==> src/rtl/lsu_pkg.sv <==
// Shared encodings for the load/store unit: funct3 access types, response
// error codes and controller state encoding.
package lsu_pkg;

  localparam logic [2:0] LB  = 3'd0;
  localparam logic [2:0] LH  = 3'd1;
  localparam logic [2:0] LW  = 3'd2;
  localparam logic [2:0] LBU = 3'd4;
  localparam logic [2:0] LHU = 3'd5;

  localparam logic [2:0] SB  = 3'd0;
  localparam logic [2:0] SH  = 3'd1;
  localparam logic [2:0] SW  = 3'd2;

  localparam logic [1:0] ERR_NONE     = 2'd0;
  localparam logic [1:0] ERR_MISALIGN = 2'd1;
  localparam logic [1:0] ERR_TIMEOUT  = 2'd2;
  localparam logic [1:0] ERR_ILLEGAL  = 2'd3;

  typedef enum logic [1:0] {
    ST_IDLE   = 2'd0,
    ST_REQ    = 2'd1,
    ST_WAIT_R = 2'd2,
    ST_RESP   = 2'd3
  } lsu_state_e;

endpackage

==> src/rtl/lsu_mem_ctrl_align.sv <==
// Combinational lane logic: byte enables, store-data replication, load
// extraction/extension and access classification (misaligned / illegal).
module lsu_align
  import lsu_pkg::*;
(
  input  logic        mem_rd,
  input  logic        mem_wr,
  input  logic [2:0]  rw_type,
  input  logic [1:0]  addr_lo,
  input  logic [31:0] wdata,
  input  logic [31:0] rdata,
  output logic [3:0]  be,
  output logic [31:0] wdata_lanes,
  output logic [31:0] load_ext,
  output logic        misaligned,
  output logic        illegal
);

  logic [7:0]  lane_byte;
  logic [15:0] lane_half;

  assign lane_byte = rdata[{addr_lo, 3'b000} +: 8];
  assign lane_half = rdata[{addr_lo[1], 4'b0000} +: 16];

  always_comb begin
    be          = '1;
    wdata_lanes = wdata;
    load_ext    = rdata;
    misaligned  = 1'b0;
    illegal     = 1'b0;
    if (mem_rd == mem_wr) begin
      illegal = 1'b1;
    end else if (mem_wr) begin
      case (rw_type)
        SB: begin
          be          = 4'b0001 << addr_lo;
          wdata_lanes = {4{wdata[7:0]}};
        end
        SH: begin
          be          = addr_lo[1] ? 4'b1100 : 4'b0011;
          wdata_lanes = {2{wdata[15:0]}};
          misaligned  = addr_lo[0];
        end
        SW: begin
          be         = 4'b1111;
          misaligned = |addr_lo;
        end
        default: illegal = 1'b1;
      endcase
    end else begin
      case (rw_type)
        LB:  load_ext = {{24{lane_byte[7]}}, lane_byte};
        LBU: load_ext = {24'h00_0000, lane_byte};
        LH: begin
          load_ext   = {{16{lane_half[15]}}, lane_half};
          misaligned = addr_lo[0];
        end
        LHU: begin
          load_ext   = {16'h0000, lane_half};
          misaligned = addr_lo[0];
        end
        LW:  misaligned = |addr_lo;
        default: illegal = 1'b1;
      endcase
    end
  end

endmodule

==> src/rtl/lsu_mem_ctrl.sv <==
// Load/store unit controller: request/grant/response handshake to a
// word-addressed data memory with timeout abort and registered outputs.
module lsu_mem_ctrl
  import lsu_pkg::*;
#(
  parameter int unsigned TIMEOUT   = 255,
  parameter logic [31:0] ERR_RDATA = 32'h0000_0000
) (
  input  logic        clk,
  input  logic        rst_n,
  input  logic        req_valid,
  input  logic        mem_rd,
  input  logic        mem_wr,
  input  logic [2:0]  rw_type,
  input  logic [31:0] addr,
  input  logic [31:0] wdata,
  output logic        req_ready,
  output logic        stall,
  output logic        rsp_valid,
  output logic [1:0]  rsp_err,
  output logic [31:0] rdata,
  output logic        dmem_req,
  output logic        dmem_we,
  output logic [31:0] dmem_addr,
  output logic [3:0]  dmem_be,
  output logic [31:0] dmem_wdata,
  input  logic        dmem_gnt,
  input  logic        dmem_rvalid,
  input  logic [31:0] dmem_rdata
);

  localparam int unsigned   CW       = $clog2(TIMEOUT + 1);
  localparam logic [CW-1:0] CNT_LAST = CW'(TIMEOUT - 1);

  lsu_state_e    state_q, state_d;
  logic [CW-1:0] cnt_q, cnt_d;
  logic [1:0]    addr_lo_q, addr_lo_d;
  logic [2:0]    f3_q, f3_d;
  logic          rd_q, rd_d;
  logic          wr_q, wr_d;
  logic          dmem_req_q, dmem_req_d;
  logic          dmem_we_q, dmem_we_d;
  logic [31:0]   dmem_addr_q, dmem_addr_d;
  logic [3:0]    dmem_be_q, dmem_be_d;
  logic [31:0]   dmem_wdata_q, dmem_wdata_d;
  logic          rsp_valid_q, rsp_valid_d;
  logic [1:0]    rsp_err_q, rsp_err_d;
  logic [31:0]   rdata_q, rdata_d;

  logic          in_idle;
  logic          al_rd, al_wr;
  logic [2:0]    al_f3;
  logic [1:0]    al_lo;
  logic [3:0]    al_be;
  logic [31:0]   al_wlanes, al_load;
  logic          al_mis, al_ill;

  assign in_idle = (state_q == ST_IDLE);

  // One align instance serves both phases: live inputs classify and lane the
  // request at acceptance; latched fields drive load extraction afterwards.
  assign al_rd = in_idle ? mem_rd        : rd_q;
  assign al_wr = in_idle ? mem_wr        : wr_q;
  assign al_f3 = in_idle ? rw_type       : f3_q;
  assign al_lo = in_idle ? addr[1:0]     : addr_lo_q;

  lsu_align u_align (
    .mem_rd      (al_rd),
    .mem_wr      (al_wr),
    .rw_type     (al_f3),
    .addr_lo     (al_lo),
    .wdata       (wdata),
    .rdata       (dmem_rdata),
    .be          (al_be),
    .wdata_lanes (al_wlanes),
    .load_ext    (al_load),
    .misaligned  (al_mis),
    .illegal     (al_ill)
  );

  always_comb begin
    state_d      = state_q;
    cnt_d        = cnt_q;
    addr_lo_d    = addr_lo_q;
    f3_d         = f3_q;
    rd_d         = rd_q;
    wr_d         = wr_q;
    dmem_req_d   = dmem_req_q;
    dmem_we_d    = dmem_we_q;
    dmem_addr_d  = dmem_addr_q;
    dmem_be_d    = dmem_be_q;
    dmem_wdata_d = dmem_wdata_q;
    rsp_valid_d  = 1'b0;
    rsp_err_d    = rsp_err_q;
    rdata_d      = rdata_q;

    case (state_q)
      ST_IDLE: begin
        if (req_valid) begin
          addr_lo_d = addr[1:0];
          f3_d      = rw_type;
          rd_d      = mem_rd;
          wr_d      = mem_wr;
          if (al_ill || al_mis) begin
            state_d     = ST_RESP;
            rsp_valid_d = 1'b1;
            rsp_err_d   = al_ill ? ERR_ILLEGAL : ERR_MISALIGN;
            rdata_d     = ERR_RDATA;
          end else begin
            state_d      = ST_REQ;
            cnt_d        = '0;
            dmem_req_d   = 1'b1;
            dmem_we_d    = mem_wr;
            dmem_addr_d  = {addr[31:2], 2'b00};
            dmem_be_d    = al_be;
            dmem_wdata_d = al_wlanes;
          end
        end
      end

      ST_REQ: begin
        if (dmem_gnt) begin
          dmem_req_d = 1'b0;
          dmem_we_d  = 1'b0;
          cnt_d      = '0;
          if (wr_q) begin
            state_d     = ST_RESP;
            rsp_valid_d = 1'b1;
            rsp_err_d   = ERR_NONE;
            rdata_d     = '0;
          end else begin
            state_d = ST_WAIT_R;
          end
        end else if (cnt_q == CNT_LAST) begin
          state_d     = ST_RESP;
          dmem_req_d  = 1'b0;
          dmem_we_d   = 1'b0;
          rsp_valid_d = 1'b1;
          rsp_err_d   = ERR_TIMEOUT;
          rdata_d     = ERR_RDATA;
        end else begin
          cnt_d = cnt_q + 1'b1;
        end
      end

      ST_WAIT_R: begin
        if (dmem_rvalid) begin
          state_d     = ST_RESP;
          rsp_valid_d = 1'b1;
          rsp_err_d   = ERR_NONE;
          rdata_d     = al_load;
        end else if (cnt_q == CNT_LAST) begin
          state_d     = ST_RESP;
          rsp_valid_d = 1'b1;
          rsp_err_d   = ERR_TIMEOUT;
          rdata_d     = ERR_RDATA;
        end else begin
          cnt_d = cnt_q + 1'b1;
        end
      end

      ST_RESP: state_d = ST_IDLE;

      default: state_d = ST_IDLE;
    endcase
  end

  always_ff @(posedge clk or negedge rst_n) begin
    if (!rst_n) begin
      state_q      <= ST_IDLE;
      cnt_q        <= '0;
      addr_lo_q    <= '0;
      f3_q         <= '0;
      rd_q         <= 1'b0;
      wr_q         <= 1'b0;
      dmem_req_q   <= 1'b0;
      dmem_we_q    <= 1'b0;
      dmem_addr_q  <= '0;
      dmem_be_q    <= '0;
      dmem_wdata_q <= '0;
      rsp_valid_q  <= 1'b0;
      rsp_err_q    <= '0;
      rdata_q      <= '0;
    end else begin
      state_q      <= state_d;
      cnt_q        <= cnt_d;
      addr_lo_q    <= addr_lo_d;
      f3_q         <= f3_d;
      rd_q         <= rd_d;
      wr_q         <= wr_d;
      dmem_req_q   <= dmem_req_d;
      dmem_we_q    <= dmem_we_d;
      dmem_addr_q  <= dmem_addr_d;
      dmem_be_q    <= dmem_be_d;
      dmem_wdata_q <= dmem_wdata_d;
      rsp_valid_q  <= rsp_valid_d;
      rsp_err_q    <= rsp_err_d;
      rdata_q      <= rdata_d;
    end
  end

  assign req_ready  = in_idle;
  assign stall      = req_valid & ~rsp_valid_q;
  assign rsp_valid  = rsp_valid_q;
  assign rsp_err    = rsp_err_q;
  assign rdata      = rdata_q;
  assign dmem_req   = dmem_req_q;
  assign dmem_we    = dmem_we_q;
  assign dmem_addr  = dmem_addr_q;
  assign dmem_be    = dmem_be_q;
  assign dmem_wdata = dmem_wdata_q;

endmodule

==> config.mk <==
export PLATFORM = asap7
export DESIGN_NAME = lsu_mem_ctrl
export DESIGN_NICKNAME = d
export VERILOG_FILES = /design/src/rtl/lsu_pkg.sv /design/src/rtl/lsu_mem_ctrl_align.sv /design/src/rtl/lsu_mem_ctrl.sv
export SDC_FILE = /design/constraint.sdc
export NUM_CORES = 1
export LEC_CHECK = 0
export BUFFER_PORTS_ARGS = -buffer_cell BUFx4_ASAP7_75t_R
export CAP_MARGIN = 40
export CORE_MARGIN = 0.75
export CORE_UTILIZATION = 40
export CORNER = BC
export CTS_BUF_LIST = BUFx2_ASAP7_75t_R
export CTS_CLUSTER_SIZE = 16
export DETAILED_ROUTE_END_ITERATION = 7
export PLACE_DENSITY_LB_ADDON = 0.25
export SYNTH_ARGS = -nofsm -noshare
export SYNTH_HDL_FRONTEND = slang
export SYNTH_SLANG_ARGS = --single-unit
export TNS_END_PERCENT = 30
==> constraint.sdc <==
# times in ps, capacitances in fF
create_clock -name clk -period 317 [get_ports clk]
set_input_delay 63.4 -clock clk [delete_from_list [all_inputs] [get_ports clk]]
set_output_delay 63.4 -clock clk [all_outputs]
set_load 0.5 [all_outputs]
==> flow_summary_export.csv, run 1 <==
group,metric,value,unit
run_status,outcome,"finished, final reports clean",
routing,num_vias,8804,
yosys,synthFlopType,"DFFASRHQNx1",
cts,htree_levels,4,
sta,timing.fmax,3.25,GHz
job,maxCapViolCount,0,
sta,hold_ws,5.74,ps
routing,route.m4.wl,289,um
hold_path,hold_path_class,"in2async",
yosys,ys_async_sr_fraction,100,%
floorplan,dieArea,314,um^2
routing,first_pass_iters,4,
setup_path,cp.arrival,354,ps
sta,finalClockSkew,5.46,ps
setup_path,reg2reg_to,"rdata[30]",
place,gp_congestion,0.567,
floorplan,start_util,40.7,%
cells_and_area,final_common_cell,"BUFx4",
cts,clock-sinks,120,
routing,drt-total-wl,2690,um
yosys,synthTopCellsByArea,"DFFASRHQNx1 43%, OA21x2 9.4%, INVx1 5.9%",
yosys,synth.distinct_cells,39,
setup_path,worstPathMaxFanout,16,
power,seq_power_share,27.5,%
yosys,synth_seq_area_share,43.3,%
cts,ctsLongestPathBuffers,2,
floorplan,io_pins,213,
routing,m2Wirelength,1010,um
sta,maxSlewViolCount,0,
setup_path,cp-end-kind,"flip-flop",
setup_path,cp-start-kind,"flip-flop",
global_routing,top_usage_layer,"M2",
power,internal-power,2.23,mW
cts,clkSlewWorstSetupHoldPaths,33,ps
power,p_per_area,27800,nW/um^2
routing,wl_m3,1270,um
global_routing,grt_start_max_net_pins,53,
yosys,ys_seq_elements,120,
routing,drtIter0Drc,240,
yosys,postSynthCellCount,779,
cts,cts_buffers,17,
floorplan,num_rows,59,
global_routing,grt_use_m4,3.86,%
setup_path,critPathKind,"reg2reg",
place,hpwl,1980,um
setup_path,crit_start,"state_q[0]",
global_routing,grt_pass1_vias,8035,
power,clkPwrFrac,10.4,%
cells_and_area,nets,1200,
yosys,yosysTopAreaCellShare,43.3,%
yosys,yosys_warnings,1,
power,swShare,41.8,%
cts,ctsHoldBuffers,0,
global_routing,track_usage,10.3,%
global_routing,grt_pass1_wl,4200,um
power,p_leak,69.3,nW
setup_path,reg2reg_slack,9,ps
yosys,synth_top_area_cell,"DFFASRHQNx1",
routing,ant_nets,0,
floorplan,core,258,um^2
routing,viasPerCell,7.19,
sta,setup_total_negative_slack,0,ps
setup_path,cp.required,363,ps
cells_and_area,antenna_cells,0,
cells_and_area,most-common-layout-cells,"210 x BUFx4, 141 x INVx1, 120 x DFFASRHQNx1, 120 x TIEHIx1, 97 x OA21x2",
cells_and_area,drive_gt1_share,41.0,%
routing,drc,0,
global_routing,use_m2,24.2,%
sta,fin_crit_sh,97.0,%
cts,cts_setup_buffers,0,
sta,maxSlewHeadroom,59.7,%
floorplan,die_w,17.7,um
yosys,synth_area_per_cell,0.135,um^2
cts,post_cts_resized,0,
power,p_sw,1.60,mW
sta,worst_pin_slew,129,ps
cts,cts_tree,"built",
setup_path,cp-endpoint,"rdata[30]",
sta,setup_viol,0,
sta,finalHoldViolCount,0,
cts,clockRootBuffer,"BUFx2",
global_routing,use_m3,19.7,%
setup_path,worstReg2RegStart,"state_q[0]",
cts,clock_latency,61,ps
sta,rsz0062_at_grt,"no",
floorplan,dieHeight,17.7,um
power,combPwrFrac,62.2,%
sta,period_needed,308,ps
yosys,syn_area,105,um^2
place,io_buffers,210,
power,vdd_drop_max,8490,uV
routing,routedWlPerCell,2.20,um
cells_and_area,syn_to_final_growth,31.1,%
global_routing,overflow,0,
setup_path,ff2ff_path_depth,8,
layout make-up:
cell class | count | area, um^2
Tie cell | 122 | 5.34
Tap cell | 118 | 3.44
Clock inverter | 15 | 3.25
Clock buffer | 17 | 1.24
Multi-Input combinational cell | 454 | 48.4
Sequential cell | 120 | 45.5
Timing Repair Buffer | 237 | 24.4
Inverter | 142 | 6.24
Fill cell | 1406 | 120
worst max-delay path: stages, from the launching register on:
cell	delay, ps
DFFASRHQNx1	46
BUFx3	27
NAND2x2	22
INVx1	17
OR3x1	28
AO21x1	34
OR5x1	61
OA211x2	42
OAI22x1	11
per-layer routing:
metal | vias to the layer above | share of wire, %
M4 | 154 | 11
M2 | 4771 | 38
M1 | 3254 | -
M5 | 0 | 4.2
M6 | 0 | 0
M7 | - | 0
M3 | 625 | 47
cell families (layout without fill, tap and decap cells):
group                  after synthesis  in the layout  share of synthesized area, %
other                                2            122                        0.0832
and+or+nand+nor                    201            201                          18.6
DFF                                120            120                          43.3
buffers and inverters              203            411                          10.7
AOI/OAI and AO/OA                  253            253                          27.4
stage by stage:
stage / power, mW / cells / worst slack, ps / util [%] / area, um^2
after floorplan: 2.79 / 899 / 47.7 / - / 110
after global placement: 3.44 / 1193 / 21.7 / 51.7 / 133
after detailed placement: 3.45 / 1193 / 17.6 / 51.7 / 133
after CTS: 3.84 / 1225 / 13.0 / 53.4 / 138
after global routing: 3.98 / 1225 / 0.866 / 53.4 / 138
final: 3.83 / 1225 / 9.45 / 53.4 / 138
sequential cells by signal, summed over array words and instances, names as in the netlist:
register	flops
rsp_valid	1
rd_q	1
addr_lo_q	2
state_q	2
dmem_addr	30
f3_q	3
dmem_be	4
dmem_req	1
dmem_we	1
rdata	32
wr_q	1
cnt_q	8
dmem_wdata	32
rsp_err	2
how the worst min path moves through the flow:
stage | start | slack [ps] | end
3_5_place_dp | rdata[5] | 38 | rdata[5]
3_3_place_gp | rdata[2] | 38 | rdata[2]
4_1_cts | rst_n | 12 | dmem_addr[22]
6_report | rst_n | 6 | dmem_addr[22]
2_1_floorplan | rdata[2] | 37 | rdata[2]
5_1_grt | rst_n | 4 | dmem_addr[22]
power by group through the flow:
| stage | Sequential [mW] | Clock [mW] | Combinational (mW) |
|---|---|---|---|
| after CTS | 1.05 | 0.403 | 2.39 |
| after floorplan | 1.06 | 0 | 1.72 |
| final | 1.05 | 0.397 | 2.38 |
| after global routing | 1.07 | 0.422 | 2.49 |
| after detailed placement | 1.07 | 0 | 2.38 |
| after global placement | 1.07 | 0 | 2.37 |
Yosys cell counts (6+ instances only):
master       number
INVx1           141
DFFASRHQNx1     120
OA21x2           97
OR4x1            59
BUFx2            49
AO21x1           48
AND2x2           31
AND3x1           31
NAND2x1          25
OA211x2          22
AO32x1           20
OAI22x1          17
OR3x1            13
OR5x1            13
AOI21x1          10
AO221x1           9
OR2x2             9
NOR2x1            8
OA222x2           8
OAI21x1           7
BUFx3             6
BUFx6f            6
(Power assumes the default switching activity.)
==> run 2: changes to the inputs <==
--- a/config.mk
+++ b/config.mk
@@ -14,6 +14,7 @@
 export CTS_CLUSTER_SIZE = 16
 export DETAILED_ROUTE_END_ITERATION = 7
 export PLACE_DENSITY_LB_ADDON = 0.25
+export REMOVE_ABC_BUFFERS = 1
 export SYNTH_ARGS = -nofsm -noshare
 export SYNTH_HDL_FRONTEND = slang
 export SYNTH_SLANG_ARGS = --single-unit
==> flow_summary_export.csv, run 2 (synthesis gave the netlist of run 1 again) <==
group,metric,value,unit
run_status,outcome,"finished, final reports clean",
global_routing,overflow,0,
routing,viasPerCell,7.15,
floorplan,io_pins,213,
cells_and_area,most-common-layout-cells,"210 x BUFx4, 141 x INVx1, 120 x DFFASRHQNx1, 120 x TIEHIx1, 97 x OA21x2",
floorplan,num_rows,59,
hold_path,hold_path_class,"in2async",
setup_path,reg2reg_slack,7,ps
cells_and_area,final_common_cell,"BUFx4",
cts,clock-sinks,120,
setup_path,worstPathMaxFanout,16,
cts,ctsLongestPathBuffers,2,
place,placed_cells,1194,
global_routing,grt_pass1_wl,4130,um
floorplan,dieArea,314,um^2
setup_path,cp-start-kind,"flip-flop",
place,pre_cts_ws,18.2,ps
cells_and_area,final_cells,1226,
cts,clkSlewWorstSetupHoldPaths,29,ps
place,io_buffers,210,
place,hpwl,1960,um
floorplan,die_w,17.7,um
global_routing,grt_pass1_vias,8044,
cts,clock_latency,60,ps
job,maxCapViolCount,0,
setup_path,ff2ff_path_depth,8,
sta,setup_viol,0,
setup_path,cp.arrival,354,ps
cells_and_area,nets,1201,
cells_and_area,syn_to_final_growth,29.4,%
setup_path,reg2reg_to,"rdata[24]",
sta,setup_total_negative_slack,0,ps
cts,post_cts_resized,0,
cts,clockRootBuffer,"BUFx2",
power,p_per_area,27800,nW/um^2
sta,maxSlewHeadroom,38.3,%
sta,maxSlewViolCount,0,
global_routing,grt_start_max_net_pins,64,
power,vdd_drop_max,10000,uV
sta,hold_ws,5.27,ps
power,p_leak,68.8,nW
routing,num_vias,8771,
setup_path,critPathKind,"reg2reg",
routing,drtIter0Drc,243,
global_routing,track_usage,10.2,%
floorplan,dieHeight,17.7,um
routing,first_pass_iters,4,
setup_path,cp.required,362,ps
setup_path,worstReg2RegStart,"state_q[0]",
sta,fin_crit_sh,97.7,%
sta,timing.fmax,3.23,GHz
routing,routedWlPerCell,2.18,um
cts,cts_buffers,17,
routing,ant_nets,0,
place,dpl_cell_area,133,um^2
cts,htree_levels,4,
power,power.total,3.78,mW
sta,finalHoldViolCount,0,
cells_and_area,design_area,136,um^2
floorplan,start_util,40.7,%
sta,rsz0062_at_grt,"no",
sta,period_needed,310,ps
place,gp_congestion,0.575,
setup_path,cp-end-kind,"flip-flop",
cells_and_area,drive_gt1_share,41.0,%
cells_and_area,final_util,52.7,%
cts,ctsHoldBuffers,0,
sta,fin_ws,7.13,ps
sta,worst_pin_slew,197,ps
floorplan,core,258,um^2
cts,cts_setup_buffers,0,
routing,drc,0,
sta,finalClockSkew,5.62,ps
cells_and_area,antenna_cells,0,
routing,drt-total-wl,2670,um
cts,cts_tree,"built",
[run 2: area by class of cell]
cell class | instances | area (um^2)
fill | 1402 | 122
tap | 118 | 3.44
inverter | 142 | 6.24
sequential | 120 | 45.5
multi-input combinational | 454 | 48.4
tie | 122 | 5.34
clock buffer | 17 | 1.24
clock inverter | 15 | 1.46
timing repair buffer | 238 | 24.4
[run 2: metal layers]
metal / global-route usage, % / vias up / routed length [um]
M7: 0 / - / 0
M6: 0 / 0 / 0
M5: 4.77 / 0 / 176
M4: 3.36 / 167 / 279
M3: 19.0 / 636 / 1230
M2: 23.3 / 4711 / 986
M1: - / 3257 / -
[run 2: where the power goes]
group | leakage [nW] | switching (mW) | internal (mW)
clock network | 1.65 | 0.254 | 0.102
logic | 53.3 | 1.20 | 1.17
registers | 13.8 | 0.119 | 0.934
[run 2: worst max path at each step]
stage / from / endpoint / slack, ps
after floorplan: state_q[1] / cnt_q[2] / -137
after global routing: state_q[1] / rdata[24] / 0.8
after global placement: state_q[0] / rdata[20] / 21
final: state_q[0] / rdata[24] / 7
after CTS: state_q[0] / rdata[24] / 13
after detailed placement: state_q[0] / rdata[18] / 18
[run 2: worst max-delay path, cell delays in order (launching register included)]
cell and delay [ps]:
DFFASRHQNx1 46, BUFx3 27, NAND2x2 23, INVx1 16, OR3x1 28, AO21x1 34, OR5x1 61, OA211x2 42
OAI22x1 11
